<file path="src/rtl/vga_sync_monitor.sv">
// Receive-side checker for VGA sync timing: recovers active-area coordinates,
// measures line/frame geometry and declares lock after consecutive good frames.
module vga_sync_monitor #(
  parameter int unsigned H_TOTAL     = 800,
  parameter int unsigned V_TOTAL     = 521,
  parameter int unsigned H_ACTIVE    = 640,
  parameter int unsigned V_ACTIVE    = 480,
  parameter int unsigned LOCK_FRAMES = 2
) (
  input  logic        clk,
  input  logic        reset,
  input  logic        px_en,
  input  logic        h_sync,
  input  logic        v_sync,
  input  logic        display_on,
  output logic [9:0]  x_pos,
  output logic [9:0]  y_pos,
  output logic        pix_valid,
  output logic        frame_start,
  output logic [11:0] line_len,
  output logic [9:0]  frame_lines,
  output logic        locked,
  output logic        err
);

  typedef enum logic [1:0] {SEARCH, ACQUIRE, LOCKED} state_t;

  localparam logic [11:0] H_TOTAL_C  = 12'(H_TOTAL);
  localparam logic [11:0] H_ACTIVE_C = 12'(H_ACTIVE);
  localparam logic [9:0]  V_TOTAL_C  = 10'(V_TOTAL);
  localparam logic [9:0]  V_ACTIVE_C = 10'(V_ACTIVE);
  localparam logic [9:0]  Y_LAST_C   = 10'(V_ACTIVE - 1);
  localparam logic [3:0]  LOCK_C     = 4'(LOCK_FRAMES);
  localparam logic [11:0] H_PRESAT_C = 12'hFFE;

  state_t      state_q, state_d;
  logic        hs_prev_q, hs_prev_d;
  logic        vs_prev_q, vs_prev_d;
  logic [11:0] h_cnt_q, h_cnt_d;
  logic [9:0]  v_cnt_q, v_cnt_d;
  logic [11:0] a_cnt_q, a_cnt_d;
  logic [9:0]  act_lines_q, act_lines_d;
  logic [3:0]  good_q, good_d;
  logic        line_seen_q, line_seen_d;
  logic        line_bad_q, line_bad_d;
  logic [9:0]  x_pos_q, x_pos_d;
  logic [9:0]  y_pos_q, y_pos_d;
  logic        pix_valid_q, pix_valid_d;
  logic        frame_start_q, frame_start_d;
  logic [11:0] line_len_q, line_len_d;
  logic [9:0]  frame_lines_q, frame_lines_d;
  logic        locked_q, locked_d;
  logic        err_q, err_d;

  logic        hs_fall, vs_fall, checking;
  logic        line_ok, frame_ok, line_fail, frame_fail, sat;
  logic [11:0] meas_len, a_base;
  logic [3:0]  good_inc;

  always_comb begin
    state_d       = state_q;
    hs_prev_d     = hs_prev_q;
    vs_prev_d     = vs_prev_q;
    h_cnt_d       = h_cnt_q;
    v_cnt_d       = v_cnt_q;
    a_cnt_d       = a_cnt_q;
    act_lines_d   = act_lines_q;
    good_d        = good_q;
    line_seen_d   = line_seen_q;
    line_bad_d    = line_bad_q;
    x_pos_d       = x_pos_q;
    y_pos_d       = y_pos_q;
    pix_valid_d   = pix_valid_q;
    frame_start_d = 1'b0;
    line_len_d    = line_len_q;
    frame_lines_d = frame_lines_q;
    err_d         = 1'b0;

    hs_fall    = hs_prev_q & ~h_sync;
    vs_fall    = vs_prev_q & ~v_sync;
    checking   = (state_q != SEARCH);
    meas_len   = (h_cnt_q == '1) ? '1 : h_cnt_q + 12'd1;
    line_ok    = (meas_len == H_TOTAL_C) && ((a_cnt_q == '0) || (a_cnt_q == H_ACTIVE_C));
    frame_ok   = (v_cnt_q == V_TOTAL_C) && (act_lines_q == V_ACTIVE_C);
    line_fail  = checking && hs_fall && line_seen_q && !line_ok;
    frame_fail = checking && vs_fall && !frame_ok;
    sat        = checking && !hs_fall && (h_cnt_q == H_PRESAT_C);
    a_base     = hs_fall ? '0 : a_cnt_q;
    good_inc   = good_q + 4'd1;

    if (px_en) begin
      hs_prev_d   = h_sync;
      vs_prev_d   = v_sync;
      pix_valid_d = display_on;

      if (hs_fall) begin
        line_len_d = meas_len;
        h_cnt_d    = '0;
        if (v_cnt_q != '1) v_cnt_d = v_cnt_q + 10'd1;
        if (a_cnt_q != '0) begin
          y_pos_d = (y_pos_q == Y_LAST_C) ? '0 : y_pos_q + 10'd1;
          if (act_lines_q != '1) act_lines_d = act_lines_q + 10'd1;
        end
      end else if (h_cnt_q != '1) begin
        h_cnt_d = h_cnt_q + 12'd1;
      end

      // A pixel sampled together with the hsync edge is the first of the new line
      a_cnt_d = a_base;
      if (display_on) begin
        x_pos_d = a_base[9:0];
        if (a_base != '1) a_cnt_d = a_base + 12'd1;
      end

      // vsync edge overrides the per-line updates; a coincident hsync edge is line 0
      if (vs_fall) begin
        frame_start_d = 1'b1;
        frame_lines_d = v_cnt_q;
        v_cnt_d       = hs_fall ? 10'd1 : 10'd0;
        y_pos_d       = '0;
        act_lines_d   = '0;
      end

      if (state_q == SEARCH) begin
        if (vs_fall) begin
          state_d     = ACQUIRE;
          good_d      = '0;
          line_seen_d = hs_fall;
          line_bad_d  = 1'b0;
        end
      end else begin
        if (hs_fall) line_seen_d = 1'b1;
        if (sat) begin
          err_d   = 1'b1;
          good_d  = '0;
          state_d = SEARCH;
        end else if (line_fail || frame_fail) begin
          err_d      = 1'b1;
          good_d     = '0;
          state_d    = ACQUIRE;
          line_bad_d = !vs_fall;
        end else if (vs_fall) begin
          line_bad_d = 1'b0;
          if (state_q == ACQUIRE && !line_bad_q) begin
            good_d = good_inc;
            if (good_inc >= LOCK_C) state_d = LOCKED;
          end
        end
      end
    end

    locked_d = (state_d == LOCKED);
  end

  always_ff @(posedge clk or posedge reset) begin
    if (reset) begin
      state_q       <= SEARCH;
      hs_prev_q     <= 1'b1;
      vs_prev_q     <= 1'b1;
      h_cnt_q       <= '0;
      v_cnt_q       <= '0;
      a_cnt_q       <= '0;
      act_lines_q   <= '0;
      good_q        <= '0;
      line_seen_q   <= 1'b0;
      line_bad_q    <= 1'b0;
      x_pos_q       <= '0;
      y_pos_q       <= '0;
      pix_valid_q   <= 1'b0;
      frame_start_q <= 1'b0;
      line_len_q    <= '0;
      frame_lines_q <= '0;
      locked_q      <= 1'b0;
      err_q         <= 1'b0;
    end else begin
      state_q       <= state_d;
      hs_prev_q     <= hs_prev_d;
      vs_prev_q     <= vs_prev_d;
      h_cnt_q       <= h_cnt_d;
      v_cnt_q       <= v_cnt_d;
      a_cnt_q       <= a_cnt_d;
      act_lines_q   <= act_lines_d;
      good_q        <= good_d;
      line_seen_q   <= line_seen_d;
      line_bad_q    <= line_bad_d;
      x_pos_q       <= x_pos_d;
      y_pos_q       <= y_pos_d;
      pix_valid_q   <= pix_valid_d;
      frame_start_q <= frame_start_d;
      line_len_q    <= line_len_d;
      frame_lines_q <= frame_lines_d;
      locked_q      <= locked_d;
      err_q         <= err_d;
    end
  end

  assign x_pos       = x_pos_q;
  assign y_pos       = y_pos_q;
  assign pix_valid   = pix_valid_q;
  assign frame_start = frame_start_q;
  assign line_len    = line_len_q;
  assign frame_lines = frame_lines_q;
  assign locked      = locked_q;
  assign err         = err_q;

endmodule
</file>
<file path="config.mk">
export PLATFORM = asap7
export DESIGN_NAME = vga_sync_monitor
export DESIGN_NICKNAME = d
export VERILOG_FILES = /design/src/rtl/vga_sync_monitor.sv
export SDC_FILE = /design/constraint.sdc
export NUM_CORES = 1
export LEC_CHECK = 0
export BUFFER_PORTS_ARGS = -buffer_cell BUFx4_ASAP7_75t_R
export CORE_MARGIN = 1
export CORE_UTILIZATION = 50
export CORNER = BC
export CTS_CLUSTER_DIAMETER = 40
export DETAILED_ROUTE_END_ITERATION = 10
export PLACE_DENSITY = 0.73
export SETUP_SLACK_MARGIN = 20.0
export SLEW_MARGIN = 15
export SYNTH_ARGS = -nofsm -noshare
export SYNTH_HDL_FRONTEND = slang
export SYNTH_SLANG_ARGS = --single-unit
export TNS_END_PERCENT = 20
</file>
<file path="constraint.sdc">
# times in ps, capacitances in fF
create_clock -name clk -period 280 [get_ports clk]
set_input_delay 28 -clock clk [delete_from_list [all_inputs] [get_ports clk]]
set_output_delay 28 -clock clk [all_outputs]
set_load 10 [all_outputs]
</file>
<file path="asap7_excerpts/config.mk">
# Excerpt of asap7/config.mk
# A value set with ?= is a default, which the design's own settings replace.
export DONT_USE_CELLS          = *x1p*_ASAP7* *xp*_ASAP7*
export DONT_USE_CELLS          += SDF* ICG*
export PLACE_DENSITY ?= 0.60
export MIN_ROUTING_LAYER       ?= M2
export MIN_CLK_ROUTING_LAYER   ?= M4
export MAX_ROUTING_LAYER       ?= M7
</file>
<file path="asap7_excerpts/tech.lef">
# Excerpt of asap7/lef/asap7_tech_1x_201209.lef
LAYER M1
  TYPE ROUTING ;
  DIRECTION VERTICAL ;
  PITCH 0.036 ;
  WIDTH 0.018 ;
END M1
LAYER M2
  TYPE ROUTING ;
  DIRECTION HORIZONTAL ;
  WIDTH 0.018 ;
  PITCH 0.045 0.036 ;
END M2
LAYER M3
  TYPE ROUTING ;
  DIRECTION VERTICAL ;
  PITCH 0.036 ;
  WIDTH 0.018 ;
END M3
LAYER M4
  TYPE ROUTING ;
  DIRECTION HORIZONTAL ;
  PITCH 0.048 ;
  WIDTH 0.024 ;
END M4
LAYER M5
  TYPE ROUTING ;
  DIRECTION VERTICAL ;
  PITCH 0.048 ;
  WIDTH 0.024 ;
END M5
LAYER M6
  TYPE ROUTING ;
  DIRECTION HORIZONTAL ;
  PITCH 0.064 ;
  WIDTH 0.032 ;
END M6
LAYER M7
  TYPE ROUTING ;
  DIRECTION VERTICAL ;
  PITCH 0.064 ;
  WIDTH 0.032 ;
  TYPE ROUTING ;
  DIRECTION VERTICAL ;
END M7
# Excerpt of asap7/lef/asap7sc7p5t_28_R_1x_220121a.lef
SITE asap7sc7p5t
  CLASS CORE ;
  SIZE 0.054 BY 0.270 ;
END asap7sc7p5t
</file>
<file path="asap7_excerpts/setRC.tcl">
# Excerpt of asap7/setRC.tcl
# kohm/um and fF/um, for estimates until the routed wires are extracted.
set_layer_rc -layer M2 -resistance 4.62311E-02 -capacitance 1.84542E-01
set_layer_rc -layer M3 -resistance 3.63251E-02 -capacitance 1.53955E-01
set_layer_rc -layer M4 -resistance 2.03083E-02 -capacitance 1.89434E-01
set_layer_rc -layer M5 -resistance 1.93005E-02 -capacitance 1.71593E-01
set_layer_rc -layer M6 -resistance 1.18619E-02 -capacitance 1.76146E-01
set_layer_rc -layer M7 -resistance 1.25311E-02 -capacitance 1.47030E-01
set_wire_rc -signal -resistance 3.23151E-02 -capacitance 1.73323E-01
set_wire_rc -clock -resistance 5.13971E-02 -capacitance 1.44549E-01
</file>
<file path="asap7_excerpts/cells.lib">
/* Excerpt of the cell library that the flow read, with its values unchanged. Cells: for some kinds
   of gate, the type with the most instances after synthesis of the first run. It also covers part
   of the worst setup path after layout of the first run. Some of that path's arcs have their delay
   table, with only the index points near the path's slews and loads. The other tables are samples,
   cut to their first index points. All files have the units and conditions of the first. Other
   cells, attributes and tables are omitted. */
/* asap7/lib/NLDM/asap7sc7p5t_INVBUF_RVT_FF_nldm_220122.lib.gz */
library (asap7sc7p5t_INVBUF_RVT_FF_nldm_211120) {
  delay_model : table_lookup;
  capacitive_load_unit (1,ff);
  leakage_power_unit : "1pW";
  time_unit : "1ps";
  voltage_unit : "1V";
  input_threshold_pct_fall : 50;
  input_threshold_pct_rise : 50;
  nom_temperature : 0;
  nom_voltage : 0.77;
  output_threshold_pct_fall : 50;
  output_threshold_pct_rise : 50;
  slew_lower_threshold_pct_fall : 10;
  slew_lower_threshold_pct_rise : 10;
  slew_upper_threshold_pct_fall : 90;
  slew_upper_threshold_pct_rise : 90;
  operating_conditions (PVT_0P77V_0C) {
    process : 1;
    temperature : 0;
    voltage : 0.77;
  }
  cell (INVx1_ASAP7_75t_R) {
    area : 0.04374;
    leakage_power () {
      value : 32.6162;
    }
    pin (Y) {
      direction : output;
      function : "!A";
    }
    pin (A) {
      direction : input;
      capacitance : 0.683716;
    }
  }
}
/* asap7/lib/NLDM/asap7sc7p5t_OA_RVT_FF_nldm_211120.lib.gz */
library (asap7sc7p5t_OA_RVT_FF_nldm_211120) {
  power_lut_template (power_template_7x7_x1) {
    variable_1 : input_transition_time;
    variable_2 : total_output_net_capacitance;
  }
  cell (OA21x2_ASAP7_75t_R) {
    area : 0.10206;
    leakage_power () {
      value : 118.393;
    }
    pin (Y) {
      direction : output;
      function : "(A1 * B) + (A2 * B)";
      internal_power () {
        related_pin : "B";
        when : "(!A1 * A2)";
        rise_power (power_template_7x7_x1) {
          index_1 ("5, 10, 20");
          index_2 ("1.44, 2.88, 5.76");
          values ( \
            "0.2211, 0.231332, 0.242734", \
            "0.215092, 0.224645, 0.236653", \
            "0.210249, 0.217085, 0.221296" \
          );
        }
      }
    }
    pin (A1) {
      direction : input;
      capacitance : 0.618357;
    }
    pin (A2) {
      direction : input;
      capacitance : 0.64849;
    }
    pin (B) {
      direction : input;
      capacitance : 0.636321;
    }
  }
}
/* asap7/lib/NLDM/asap7sc7p5t_SIMPLE_RVT_FF_nldm_211120.lib.gz */
library (asap7sc7p5t_SIMPLE_RVT_FF_nldm_250407) {
  lu_table_template (delay_template_7x7) {
    variable_1 : input_net_transition;
    variable_2 : total_output_net_capacitance;
  }
  cell (NAND2x1_ASAP7_75t_R) {
    area : 0.08748;
    pin (Y) {
      direction : output;
      function : "(!A) + (!B)";
      timing () {
        related_pin : "B";
        timing_sense : negative_unate;
        timing_type : combinational;
        cell_rise (delay_template_7x7) {
          index_1 ("10, 20");
          index_2 ("1.44, 2.88, 5.76");
          values ( \
            "9.91639, 13.8902, 21.6295", \
            "12.84, 17.2648, 25.0184" \
          );
        }
      }
    }
    pin (A) {
      direction : input;
      capacitance : 1.07898;
    }
    pin (B) {
      direction : input;
      capacitance : 1.08055;
    }
  }
  cell (OR3x1_ASAP7_75t_R) {
    area : 0.08748;
    cell_leakage_power : 72.8067;
    leakage_power () {
      value : 72.8067;
    }
    pin (Y) {
      direction : output;
      function : "(A) + (B) + (C)";
      timing () {
        related_pin : "C";
        timing_sense : positive_unate;
        timing_type : combinational;
        cell_rise (delay_template_7x7) {
          index_1 ("5, 10, 20, 40, 80, 160");
          index_2 ("0.72, 1.44, 2.88");
          values ( \
            "10.8984, 13.0172, 16.9539", \
            "12.4113, 14.5187, 18.4588", \
            "14.7393, 16.8763, 20.8382", \
            "17.8005, 19.9272, 23.8788", \
            "21.6084, 23.808, 27.7813", \
            "25.9716, 28.3187, 32.3584" \
          );
        }
      }
    }
    pin (A) {
      direction : input;
      capacitance : 0.653695;
    }
    pin (B) {
      direction : input;
      capacitance : 0.613187;
    }
    pin (C) {
      direction : input;
      capacitance : 0.646268;
    }
  }
  cell (OR5x1_ASAP7_75t_R) {
    area : 0.11664;
    pin (Y) {
      direction : output;
      function : "(A) + (B) + (C) + (D) + (E)";
      timing () {
        related_pin : "E";
        timing_sense : positive_unate;
        timing_type : combinational;
        cell_fall (delay_template_7x7) {
          index_1 ("10, 20, 40, 80");
          index_2 ("1.44, 2.88, 5.76");
          values ( \
            "35.5111, 40.6736, 49.1681", \
            "36.968, 42.1233, 50.6051", \
            "39.3605, 44.5211, 53.0345", \
            "42.4702, 47.7857, 56.4203" \
          );
        }
      }
    }
    pin (A) {
      direction : input;
      capacitance : 0.56734;
    }
    pin (B) {
      direction : input;
      capacitance : 0.522478;
    }
    pin (C) {
      direction : input;
      capacitance : 0.520474;
    }
    pin (D) {
      direction : input;
      capacitance : 0.52088;
    }
    pin (E) {
      direction : input;
      capacitance : 0.561649;
    }
  }
  cell (XOR2x2_ASAP7_75t_R) {
    area : 0.16038;
    pin (Y) {
      direction : output;
      function : "(A * !B) + (!A * B)";
      timing () {
        related_pin : "A";
        timing_sense : non_unate;
        timing_type : combinational;
        cell_rise (delay_template_7x7) {
          index_1 ("5, 10, 20");
          index_2 ("1.44, 2.88");
          values ( \
            "23.4709, 26.0977", \
            "24.9618, 27.5928", \
            "27.5547, 30.1879" \
          );
        }
      }
    }
    pin (A) {
      direction : input;
      capacitance : 0.995826;
    }
    pin (B) {
      direction : input;
      capacitance : 1.08174;
    }
  }
}
/* asap7/lib/NLDM/asap7sc7p5t_SEQ_RVT_FF_nldm_220123.lib */
library (asap7sc7p5t_SEQ_RVT_FF_nldm_220123) {
  lu_table_template (delay_template_7x7) {
    variable_1 : input_net_transition;
    variable_2 : total_output_net_capacitance;
  }
  power_lut_template (passive_power_template_7x1) {
    variable_1 : input_transition_time;
  }
  cell (DFFASRHQNx1_ASAP7_75t_R) {
    area : 0.37908;
    leakage_power () {
      value : 190.671;
    }
    pin (QN) {
      direction : output;
      function : "IQN";
      timing () {
        related_pin : "CLK";
        timing_sense : non_unate;
        timing_type : rising_edge;
        cell_fall (delay_template_7x7) {
          index_1 ("10, 20, 40, 80");
          index_2 ("1.44, 2.88, 5.76, 11.52");
          values ( \
            "41.9779, 48.2945, 57.9249, 73.4601", \
            "44.7739, 51.0991, 60.73, 76.2625", \
            "48.9207, 55.2367, 64.8754, 80.4174", \
            "54.4289, 60.7485, 70.3828, 85.9414" \
          );
        }
      }
    }
    pin (CLK) {
      direction : input;
      capacitance : 0.503152;
      internal_power () {
        when : "(!D * !RESETN * !SETN * !QN)";
        rise_power (passive_power_template_7x1) {
          index_1 ("5, 10, 20");
          values ( \
            "0.3345, 0.32966, 0.324972" \
          );
        }
      }
    }
    pin (D) {
      direction : input;
      capacitance : 0.623429;
    }
    pin (RESETN) {
      direction : input;
      capacitance : 0.802909;
    }
    pin (SETN) {
      direction : input;
      capacitance : 1.16446;
    }
    ff (IQN,IQNN) {
      clear : "!SETN";
      clocked_on : "CLK";
      next_state : "!D";
      preset : "!RESETN";
    }
  }
}
</file>
=== Yosys cells after proc, flatten, opt, wreduce, memory -nomap -nowiden ===
Cells that the tools add are included.

* Bitwise gates (word level): 4
* Order comparisons: 1
* Equal/unequal tests: 15
* Multiplexer cells: 45
* Reductions and logical operators: 39
* $add $sub $neg: 6

{| class="wikitable"
|+ Operators with widths
! kind !! number
|-
| $mux W10 || 11
|-
| $mux W12 || 6
|-
| $add A10 B1 Y10 const B || 3
|-
| $add A12 B1 Y12 const B || 2
|-
| $eq A12 B10 Y1 const B || 2
|-
| $eq A12 B12 Y1 const B || 2
|-
| $mux W4 || 6
|-
| $ne A12 B12 Y1 const B || 2
|-
| $eq A10 B9 Y1 const B || 2
|-
| $ne A10 B10 Y1 const B || 2
|-
| $mux W2 || 8
|-
| $mux W1 || 14
|-
| $reduce_bool A2 Y1 || 7
|-
| $logic_not A12 Y1 || 1
|-
| $reduce_bool A12 Y1 || 1
|-
| $eq A10 B10 Y1 const B || 1
|-
| $logic_and A1 B1 Y1 || 10
|-
| $reduce_and A2 Y1 || 5
|-
| $reduce_and A3 Y1 || 3
|-
| $reduce_and A4 Y1 || 2
|-
| $logic_not A1 Y1 || 5
|-
| $add A4 B1 Y4 const B || 1
|-
| $ge A4 B2 Y1 const B || 1
|-
| $reduce_bool A4 Y1 || 1
|-
| other kinds (9) || 12
|}

* Register bits: 100
* Output and inout bits: 46
* Bits of input ports: 6
* Logic and storage cells: 128

=== Logic depth before layout (Yosys ltp) ===
Gate-level depths: netlist of the first run.

* Depth in word-level cells: 12
* Gate-level depth with buffers: 9
* Depth with buffers taken out: 8

=== Least setup slack after synthesis of the first run ===
OpenSTA, ideal clock, no wires.

* Path type: register to register
* Start point: register h_cnt_q[2]
* End point: register good_q[2]
* Data arrival time: 265.0 ps
* Clock period less this slack: 279.9 ps
* Library setup time: 14.8 ps
* Cell stages (with the launch flop): 10
* Path slack: 0.1 ps
* Required time: 265.2 ps
* Buffers on the path: 2
* Cell sequence: DFFASRHQNx1 -> BUFx6f -> OR4x2 -> BUFx6f -> OAI21x1 -> AND5x1 -> AND5x2 -> OA211x2 -> AND4x1 -> AO221x2

* Cells in the longest elaborated chain, start to end: 10
* Elaborated cells on any way between the ends: 16
* Those cells by class: add/sub: 1; eq/ne: 3; mux: 4; reduce/logical: 8

{| class="wikitable"
|+ RTL lines
! what !! line !! source
|-
| start: declaration || 39 || <nowiki>logic [11:0] h_cnt_q, h_cnt_d;</nowiki>
|-
| start signal: assignment || 179 || <nowiki>h_cnt_q <= h_cnt_d;</nowiki>
|-
| $add A12 B1 Y12 / $eq A12 B12 Y1 (equally long branches) || 82 || <nowiki>meas_len = (h_cnt_q == '1) ? '1 : h_cnt_q + 12'd1;</nowiki>
|-
| $mux W12 || 82 ||
|-
| $eq A12 B10 Y1 || 83 || <nowiki>line_ok = (meas_len == H_TOTAL_C) && ((a_cnt_q == '0) || (a_cnt_q == H_ACTIVE_C));</nowiki>
|-
| $logic_and A1 B1 Y1 || 83 ||
|-
| $logic_not A1 Y1 || 85 || <nowiki>line_fail = checking && hs_fall && line_seen_q && !line_ok;</nowiki>
|-
| $logic_and A1 B1 Y1 || 85 ||
|-
| $logic_or A1 B1 Y1 || 137 || <nowiki>end else if (line_fail || frame_fail) begin</nowiki>
|-
| $mux W4 || 137 ||
|-
| $mux W4 || 133 || <nowiki>if (sat) begin</nowiki>
|-
| $mux W4 || 124 || <nowiki>if (state_q == SEARCH) begin</nowiki>
|-
| end signal: assignment || 183 || <nowiki>good_q <= good_d;</nowiki>
|-
| end: declaration || 43 || <nowiki>logic [3:0] good_q, good_d;</nowiki>
|}

Several ways; a longest one is shown, not always the timed one.
A chain may end at the register's enable or synchronous reset.

=== Worst setup path in the final report of the first run ===
* Start point: register a_cnt_q[2]
* End point: register a_cnt_q[10]

* Cells in the longest elaborated chain, start to end: 4
* Elaborated cells on any way between the ends: 5
* Those cells by class: add/sub: 1; eq/ne: 1; mux: 3

{| class="wikitable"
|+ RTL lines
! what !! line !! source
|-
| start: declaration || 41 || <nowiki>logic [11:0] a_cnt_q, a_cnt_d;</nowiki>
|-
| start signal: assignment || 181 || <nowiki>a_cnt_q <= a_cnt_d;</nowiki>
|-
| $mux W12 * || 88 || <nowiki>a_base = hs_fall ? '0 : a_cnt_q;</nowiki>
|-
| $add A12 B1 Y12 / $ne A12 B12 Y1 (equally long branches) || 112 || <nowiki>if (a_base != '1) a_cnt_d = a_base + 12'd1;</nowiki>
|-
| $mux W12 * || 112 ||
|-
| $mux W12 * || 110 || <nowiki>if (display_on) begin</nowiki>
|}

Mark *: on every way between the ends. The rest lies on a longest branch, timed or not.

=== Use of the excerpt's cells after synthesis of the first run ===
{| class="wikitable"
|+ Cells by type
! cell !! number !! area of all instances (um^2)
|-
| DFFASRHQNx1 || 100 || 37.908
|-
| INVx1 || 74 || 3.237
|-
| OR3x1 || 36 || 3.149
|-
| OA21x2 || 35 || 3.572
|-
| NAND2x1 || 25 || 2.187
|-
| XOR2x2 || 14 || 2.245
|-
| OR5x1 || 8 || 0.933
|-
| types not in the excerpt (32) || 242 || 25.734
|-
| all cells || 534 || 78.965
|}

=== Worst setup path after layout of the first run, arc by arc ===
Loads are pin plus wire capacitance. Wire resistance can move a delay away from a plain table lookup.

* Path type: register to register
* Clock arrival at the launching flip-flop: 49.7 ps

{| class="wikitable"
|+ Arcs
! cell !! timing arc !! edges !! wire delay to the input (ps) !! input transition (ps) !! fanout !! load (fF) !! arc delay (ps)
|-
| DFFASRHQNx1 || CLK->QN || rise->fall || 0.0 || 22.8 || 5 || 4.38 || 56.5
|-
| OR3x1 || C->Y || fall->fall || 0.4 || 35.9 || 2 || 1.40 || 26.8
|-
| OR5x1 || E->Y || fall->fall || 0.1 || 12.5 || 4 || 2.89 || 41.0
|-
| OR5x1 || E->Y || fall->fall || 0.2 || 23.2 || 2 || 2.21 || 40.0
|-
| NAND2x1 || B->Y || fall->rise || 0.3 || 19.8 || 6 || 4.49 || 21.4
|-
| OR3x1 || C->Y || rise->rise || 0.2 || 41.1 || 3 || 2.59 || 23.1
|-
| OR3x1 || C->Y || rise->rise || 0.2 || 18.5 || 1 || 1.07 || 15.4
|-
| XOR2x2 || A->Y || rise->rise || 0.1 || 9.5 || 1 || 0.73 || 23.5
|}

* Data arrival time: 298.9 ps
* Required time: 316.5 ps
* Path slack: 17.6 ps

==> results.sh, run 1 <==
export IMPL_ioPinCount=52
export IMPL_grt_ovfl_total=0
export IMPL_stdcell_count=811
export IMPL_whs_ps=2.95
export IMPL_slew_headroom=0.649
export IMPL_seq_area_frac_synth=0.480
export IMPL_status="finished, final reports clean"
export IMPL_post_route_period_util=0.937
export IMPL_fp_dieW_microns=14.6
export IMPL_syn_area_sq_um=79.0
export IMPL_final_util=0.611
export IMPL_core_sq_um=156
export IMPL_p_leak_nw=47.8
export IMPL_grt_usage=0.0903
export IMPL_finalSetupTns_ps=0
export IMPL_hpwl_microns=1130
export IMPL_avgSynthCellArea_sq_um=0.148
export IMPL_wl_m2_microns=543
export IMPL_first_pass_iters=4
export IMPL_dp_cells=786
export IMPL_final_hold_viol_count=0
export IMPL_cts_tree="done"
export IMPL_gp_congestion=0.535
export IMPL_ff_latch_area_sq_um=37.9
export IMPL_clock_latency_ps=50
export IMPL_setup_viol=0
export IMPL_worstMarginPinSlew_ps=112
export IMPL_fmax_mhz=3810
export IMPL_crit_type="reg2reg"
export IMPL_grt_pass1_vias=5369
export IMPL_h_tree_depth=3
export IMPL_clockBufferDepth=2
export IMPL_power_mw=1.51
export IMPL_arrival_ps=299
export IMPL_synthCells=534
export IMPL_cts_sinks=100
export IMPL_m3_length_microns=798
export IMPL_drive_gt1_frac=0.317
export IMPL_synth_flop_cell="DFFASRHQNx1"
export IMPL_fillers=842
export IMPL_drt_vias_per_instance=6.89
export IMPL_nets=720
export IMPL_slew_viol_final=0
export IMPL_critPathMaxFanout=6
export IMPL_fin_crit_ps=262
export IMPL_critPathRequiredTime_ps=317
export IMPL_wire_per_inst_microns=1.87
export IMPL_multiInputGateArea_sq_um=35.8
export IMPL_grt_pass1_wl_microns=2510
export IMPL_drc_errors=0
export IMPL_max_cap_viol_count=0
export IMPL_finClkSkew_ps=3.43
export IMPL_worst_ir_drop_vdd_uv=4240
export IMPL_die_y_microns=14.6
export IMPL_dieArea_sq_um=212
export IMPL_rsz0062_at_grt="true"
export IMPL_ys_warn_count=1
export IMPL_synth_cell_type_count=39
export IMPL_cts_buffers=9
export IMPL_clk_pin_slew_worst_paths_ps=23
export IMPL_start_util=0.507
export IMPL_end_kind="register"
export IMPL_areaGrowthSynthToFinish_pct=20.4
export IMPL_antennaDiodeCount=0
export IMPL_async_flop_share=1.00
export IMPL_wl_m4_microns=135
export IMPL_first_iter_violations=147
export IMPL_io_buffers=51
export IMPL_start_kind="register"
export IMPL_ant_nets=0
export IMPL_routed_wirelength_microns=1520
export IMPL_std_cell_rows=46
export IMPL_vias=5587
export IMPL_clock_root_buffer="BUFx4"
export IMPL_synth_seq_cells=100
export IMPL_p_per_area_mw_per_mm2=15900
export IMPL_hold_path_class="in2async"
export IMPL_grt_max_degree=34
layout by cell type (no fill, tap or decap), drive strengths merged, types with 3 or more instances in the layout:
cell type,instances
OA21,35
AO21,29
INV,78
DFFASRHQN,100
OR5,8
AND2,21
AND5,3
AOI22,9
AO221,3
AND3,22
XNOR2,12
OAI22,14
TIEHI,100
AOI21,11
OR3,37
OR2,13
NAND2,25
OAI21,20
NOR2,17
OR4,14
BUF,108
AND4,10
XOR2,14
OA211,8
flip-flops by register name, summed over array words and instances (netlist names):
register / count
locked: 1
pix_valid: 1
a_cnt_q: 12
x_pos: 10
line_seen_q: 1
y_pos: 10
h_cnt_q: 12
hs_prev_q: 1
err: 1
frame_start: 1
line_bad_q: 1
act_lines_q: 10
state_q: 2
v_cnt_q: 10
good_q: 4
vs_prev_q: 1
frame_lines: 10
line_len: 12
metal layers:
layer	GRT usage	share of wire
M2	0.197	0.36
M3	0.193	0.53
M4	0.0242	0.089
M5	0.0253	0.027
M6	0	0
M7	0	0
cells in the mapped netlist, drive strengths merged (17+ instances only):
| master | instances | area share |
|---|---|---|
| DFFASRHQN | 100 | 0.48 |
| OAI21 | 20 | 0.030 |
| AND2 | 21 | 0.023 |
| AO21 | 29 | 0.032 |
| OR3 | 37 | 0.042 |
| INV | 74 | 0.041 |
| OA21 | 35 | 0.045 |
| NOR2 | 17 | 0.019 |
| BUF | 26 | 0.026 |
| NAND2 | 25 | 0.028 |
| AND3 | 22 | 0.024 |
power by group:
group / switching [mW] / total (mW) / leakage (nW) / internal [mW]
registers: 0.0781 / 0.574 / 10.8 / 0.496
logic: 0.353 / 0.600 / 35.4 / 0.247
clock network: 0.188 / 0.338 / 1.55 / 0.151
total: 0.619 / 1.51 / 47.8 / 0.894
repair_timing:
action / in CTS / in global routing
setup buffers: 6 / 1
pin swaps: 6 / 3
endpoints found under the setup margin: 8 / 10
gates resized for setup: 3 / 0
hold buffers: 2 / 0
endpoints found under the hold margin: 2 / 0
worst max-delay path, cell delays in order, from the launching register on:
cell,delay (ps)
DFFASRHQNx1,57
OR3x1,27
OR5x1,41
OR5x1,40
NAND2x1,21
OR3x1,23
OR3x1,15
XOR2x2,24
cells by family (layout without fill, tap and decap cells):
group	count (synthesis)	count (layout)	share of synthesized area
AND/OR/NAND/NOR	171	171	0.203
buffers and inverters	100	186	0.0674
AO/OA/AOI/OAI	136	136	0.197
XOR/XNOR	26	26	0.0528
other	1	100	0.000554
flip-flops	100	100	0.480
area by class of cell:
class | count | area share
sequential | 100 | 0.399
tap | 92 | 0.0282
inverter | 74 | 0.0342
multi-input combinational | 333 | 0.376
timing repair buffer | 96 | 0.0970
clock buffer | 12 | 0.0164
tie | 100 | 0.0460
clock inverter | 4 | 0.00368
worst paths after layout:
| kind | startpoint | end | slack [ps] | cells past startpoint |
|---|---|---|---|---|
| worst min register to register | x_pos[3] | x_pos[3] | 39 | 1 |
| min in group clk | display_on | x_pos[0] | 7 | 3 |
| worst max register to register | a_cnt_q[2] | a_cnt_q[10] | 18 | 7 |
| worst max-delay path | a_cnt_q[2] | a_cnt_q[10] | 18 | 7 |
| worst min-delay path | reset | good_q[2] | 3 | 2 |
| max in group asynchronous | reset | a_cnt_q[10] | 203 | 3 |
metrics by stage:
step	setup WS (ps)	area [sq um]
3_5_place_dp	11.6	92.3
3_3_place_gp	16.1	92.3
2_1_floorplan	0.127	83.3
4_1_cts	17.5	95.0
6_report	17.6	95.1
5_1_grt	14.5	95.1
No activity file was read; power rests on OpenSTA's default activity.
==> run 2: changes to the inputs <==
PLACE_DENSITY = 0.78   (was 0.73)
==> run 2 against run 1 <==
  * Global-route usage rose by 0.11 points
  * Routed wire length rose by 1.8%
  * Worst setup slack got worse by 0.20 ps
  * Cell count rose by 0.62%
  * Register-to-register slack barely moved
  * Critical path type unchanged
  * Critical endpoint is now good_q[2]
  * Highest routed layer unchanged
==> results.sh, run 2 (synthesis gave the netlist of run 1 again) <==
export IMPL_status="finished, final reports clean"
export IMPL_ant_nets=0
export IMPL_final_hold_viol_count=0
export IMPL_cts_tree="done"
export IMPL_h_tree_depth=3
export IMPL_first_iter_violations=174
export IMPL_cp_slowest_cell="DFFASRHQNx1"
export IMPL_crit_family="simple AND/OR/NAND/NOR gates"
export IMPL_setup_viol=0
export IMPL_grt_pass1_wl_microns=2530
export IMPL_clock_root_buffer="BUFx4"
export IMPL_core_sq_um=156
export IMPL_critPathMaxStageDelay_ps=46
export IMPL_first_pass_iters=3
export IMPL_antennaDiodeCount=0
export IMPL_intPower_uw=904
export IMPL_power_mw=1.52
export IMPL_grt_pass1_vias=5225
export IMPL_clockBufferDepth=2
export IMPL_dieArea_sq_um=212
export IMPL_swShare=0.407
export IMPL_crit_path_cell_trace="OR4x2 > OR3x4 > XNOR2x2 > AND5x2 > OA211x2 > AND4x1 > AO221x2"
export IMPL_critPathRequiredTime_ps=316
export IMPL_ff_latch_area_sq_um=37.9
export IMPL_whs_path_depth=3
export IMPL_slew_headroom=0.640
export IMPL_clk_pin_slew_worst_paths_ps=23
export IMPL_end_kind="register"
export IMPL_start_kind="register"
export IMPL_crit_buf_inv=0
export IMPL_die_y_microns=14.6
export IMPL_hpwl_microns=1150
export IMPL_grt_max_degree=45
export IMPL_worstMarginPinSlew_ps=115
export IMPL_fin_crit_ps=263
export IMPL_seqPwrFrac=0.376
export IMPL_std_cell_rows=46
export IMPL_p_leak_nw=48.3
export IMPL_crit_type="reg2reg"
export IMPL_io_buffers=51
export IMPL_fillers=796
export IMPL_cts_sinks=100
export IMPL_whs_ps=7.15
export IMPL_p_switching_uw=620
export IMPL_drive_gt1_frac=0.320
export IMPL_nets=725
export IMPL_hold_path_class="in2reg"
export IMPL_slew_viol_final=0
export IMPL_gp_congestion=0.566
export IMPL_p_per_area_mw_per_mm2=16000
export IMPL_combPwrFrac=0.398
export IMPL_pwr_share_clk=0.226
export IMPL_finClkSkew_ps=3.54
export IMPL_grt_usage=0.0914
export IMPL_finalSetupTns_ps=0
export IMPL_final_cell_mix="100 x DFFASRHQNx1, 100 x TIEHIx1, 73 x INVx1"
export IMPL_drc_errors=0
export IMPL_final_util=0.614
export IMPL_cp_depth=7
export IMPL_arrival_ps=299
export IMPL_worst_r2r_cell_count=7
export IMPL_areaGrowthSynthToFinish_pct=21.0
export IMPL_drt_vias_per_instance=7.03
export IMPL_wire_per_inst_microns=1.89
export IMPL_post_route_period_util=0.938
export IMPL_multiInputGateArea_sq_um=35.7
export IMPL_grt_ovfl_total=0
export IMPL_cts_buffers=9
export IMPL_fmax_mhz=3810
export IMPL_clock_latency_ps=50
export IMPL_worst_ir_drop_vdd_uv=3480
export IMPL_fp_dieW_microns=14.6
export IMPL_max_cap_viol_count=0
export IMPL_ioPinCount=52
export IMPL_routed_wirelength_microns=1550
export IMPL_critPathMaxFanout=5
export IMPL_start_util=0.507
export IMPL_vias=5739
export IMPL_rsz0062_at_grt="true"
-- run 2: cell count changes in the layout (fill, tap and decap cells not counted) --
cell / change
BUFx2: +2
BUFx3: +2
BUFx12: +1
BUFx4f: +1
BUFx8: -1
INVx3: +1
INVx4: -1
NOR2x1: +1
NOR2x2: -1
-- run 2: area by class of cell --
| type | count | share of cell area |
|---|---|---|
| clock buffer | 12 | 0.0169 |
| timing repair buffer | 101 | 0.101 |
| multi-input combinational | 333 | 0.374 |
| sequential | 100 | 0.397 |
| tap | 92 | 0.0281 |
| tie | 100 | 0.0458 |
| clock inverter | 4 | 0.00351 |
| inverter | 74 | 0.0340 |
-- run 2: final timing paths --
kind | from | slack (ps) | end
max | h_cnt_q[1] | 17 | good_q[2]
min | display_on | 7 | x_pos[0]
max reg2reg | h_cnt_q[1] | 17 | good_q[2]
min reg2reg | x_pos[6] | 39 | x_pos[6]
max in group asynchronous | reset | 187 | line_len[2]
min in group asynchronous | reset | 11 | locked
-- run 2: layer usage --
| layer | GRT usage | vias up | part of all wire | wire length, microns |
|---|---|---|---|---|
| M5 | 0.0262 | 0 | 0.024 | 37 |
| M3 | 0.194 | 348 | 0.53 | 817 |
| M7 | 0 | - | 0 | 0 |
| M4 | 0.0199 | 50 | 0.094 | 145 |
| M1 | - | 2099 | - | - |
| M6 | 0 | 0 | 0 | 0 |
| M2 | 0.204 | 3242 | 0.35 | 545 |
-- run 2: through the flow --
step	worst slack (ps)	cells	instance area (sq um)
2_1_floorplan	0.127	633	83.3
3_3_place_gp	16.6	786	92.4
3_5_place_dp	13.8	786	92.4
4_1_cts	18.8	812	95.2
5_1_grt	14.0	816	95.5
6_report	17.4	816	95.5
-- run 2: timing repair --
action	CTS	global route
setup buffers	7	3
resized for setup	1	0
pin swaps	6	7
hold endpoints to repair	3	1
hold buffers	3	1
endpoints found under the setup margin	7	10
-- run 2: power groups by stage --
stage | clock (mW) | combinational (mW) | sequential (mW)
2_1_floorplan | 0 | 0.472 | 0.577
6_report | 0.345 | 0.606 | 0.573
5_1_grt | 0.364 | 0.628 | 0.578
4_1_cts | 0.348 | 0.604 | 0.573
3_5_place_dp | 0 | 0.598 | 0.585
3_3_place_gp | 0 | 0.591 | 0.582
-- run 2: worst min-delay path, cell delays in order --
cell and delay (ps):
BUFx4 15, NAND2x1 11, AO21x1 17
==> run 3: changes to the inputs <==
PLACE_DENSITY = unset   (was 0.78)
PLACE_DENSITY_LB_ADDON = 0.05   (was unset)
RECOVER_POWER = 50   (was unset)
==> run 3 against run 2 <==
  * Combinational power shrank 2%
  * Sequential share of layout area increased by 0.27 points
  * Critical path type unchanged
  * Via count decreased by 3.8%
  * Sequential cell count did not move
  * Worst hold slack worse by 0.74 ps
  * Sequential power is essentially flat
  * Worst setup slack worse by 1.3 ps
  * Clock skew grew 1.4 ps
  * Non-clock buffer count stayed put
  * First-iteration DRC count decreased by 24%
  * Die area stayed put
==> results.sh, run 3 (synthesis gave the netlist of run 1 again) <==
export IMPL_ant_nets=0
export IMPL_combPwrFrac=0.402
export IMPL_routed_wirelength_microns=1490
export IMPL_intPower_uw=854
export IMPL_final_area_sq_um=94.9
export IMPL_swShare=0.422
export IMPL_end_kind="register"
export IMPL_final_cell_mix="100 x DFFASRHQNx1, 100 x TIEHIx1, 74 x INVx1"
export IMPL_max_cap_viol_count=0
export IMPL_nets=725
export IMPL_start_util=0.507
export IMPL_finalSetupTns_ps=0
export IMPL_hold_path_class="in2reg"
export IMPL_critPathRequiredTime_ps=318
export IMPL_final_hold_viol_count=0
export IMPL_post_route_period_util=0.942
export IMPL_ioPinCount=52
export IMPL_clock_latency_ps=52
export IMPL_setup_viol=0
export IMPL_p_per_area_mw_per_mm2=15600
export IMPL_p_leak_nw=47.6
export IMPL_stdcell_count=816
export IMPL_slew_viol_final=0
export IMPL_std_cell_rows=46
export IMPL_cts_buffers=9
export IMPL_antennaDiodeCount=0
export IMPL_clk_pin_slew_worst_paths_ps=22
export IMPL_clockBufferDepth=2
export IMPL_whs_ps=6.41
export IMPL_p_switching_uw=625
export IMPL_core_sq_um=156
export IMPL_arrival_ps=302
export IMPL_cts_tree="done"
export IMPL_rsz0062_at_grt="true"
export IMPL_seqPwrFrac=0.386
export IMPL_status="finished, final reports clean"
export IMPL_drt_vias_per_instance=6.77
export IMPL_io_buffers=51
export IMPL_first_pass_iters=3
export IMPL_cts_sinks=100
export IMPL_grt_max_degree=39
export IMPL_first_iter_violations=133
export IMPL_areaGrowthSynthToFinish_pct=20.1
export IMPL_grt_pass1_vias=5194
export IMPL_die_y_microns=14.6
export IMPL_start_kind="register"
export IMPL_fp_dieW_microns=14.6
export IMPL_hpwl_microns=1090
export IMPL_clock_root_buffer="BUFx4"
export IMPL_drive_gt1_frac=0.320
export IMPL_fin_crit_ps=264
export IMPL_placement_cell_area_sq_um=92.4
export IMPL_power_mw=1.48
export IMPL_vias=5523
export IMPL_worstMarginPinSlew_ps=212
export IMPL_critPathMaxFanout=5
export IMPL_wire_per_inst_microns=1.83
export IMPL_pwr_share_clk=0.211
export IMPL_fmax_mhz=3790
export IMPL_dp_cells=787
export IMPL_grt_ovfl_total=0
export IMPL_slew_headroom=0.338
export IMPL_dieArea_sq_um=212
export IMPL_gp_congestion=0.547
export IMPL_h_tree_depth=3
export IMPL_fillers=847
export IMPL_grt_usage=0.0891
export IMPL_drc_errors=0
export IMPL_worst_ir_drop_vdd_uv=3600
export IMPL_finClkSkew_ps=4.95
export IMPL_crit_type="reg2reg"
export IMPL_grt_pass1_wl_microns=2460
run 3: path summary, 6_finish.rpt:
kind,from,endpoint,slack (ps),depth (start not counted)
worst max-delay path,h_cnt_q[0],good_q[2],16,7
worst min-delay path,display_on,pix_valid,6,4
worst max register to register,h_cnt_q[0],good_q[2],16,7
worst min register to register,x_pos[3],x_pos[3],38,1
max in group asynchronous,reset,frame_lines[7],139,3
min in group asynchronous,reset,line_seen_q,31,2
run 3: power groups by stage:
stage	clock (mW)	sequential, mW	combinational [mW]
final	0.312	0.571	0.595
after detailed placement	0	0.584	0.595
after global placement	0	0.582	0.591
after global routing	0.331	0.577	0.617
after floorplan	0	0.577	0.472
after CTS	0.318	0.570	0.605
run 3: cell type report:
cell class                 instances  area, sq um  area share
clock buffer                      10         1.15      0.0121
sequential                       100         37.9       0.400
tie                              100         4.37      0.0461
multi-input combinational        333         35.8       0.377
tap                               92         2.68      0.0283
timing repair buffer             101         9.23      0.0973
clock inverter                     6        0.539     0.00569
inverter                          74         3.24      0.0341
run 3: timing repair:
action	CTS	global route
setup buffers	9	1
cloned	0	0
setup endpoints to repair	10	10
gates resized for setup	3	0
hold endpoints to repair	3	0
hold buffers	3	0
pin swaps	7	3
run 3: critical path, cell delays in order (launching register included):
cell and delay [ps]:
DFFASRHQNx1 46, OR4x2 41, OR3x4 36, XNOR2x2 23, AND5x2 30, OA211x2 22
AND4x1 30, AO221x2 23
run 3: metrics by stage:
| step | setup slack, ps | util |
|---|---|---|
| 2_1_floorplan | 0.127 | - |
| 3_3_place_gp | 12.1 | 0.594 |
| 3_5_place_dp | 7.53 | 0.594 |
| 4_1_cts | 16.1 | 0.612 |
| 5_1_grt | 13.3 | 0.610 |
| 6_report | 16.1 | 0.610 |
run 3: routing by layer:
metal	part of all wire	vias to the layer above	track usage	routed length (microns)
M6	0	0	0	0
M5	0.024	0	0.0198	36
M3	0.54	253	0.193	799
M7	0	-	0	0
M1	-	2099	-	-
M4	0.081	47	0.0300	120
M2	0.36	3124	0.190	534
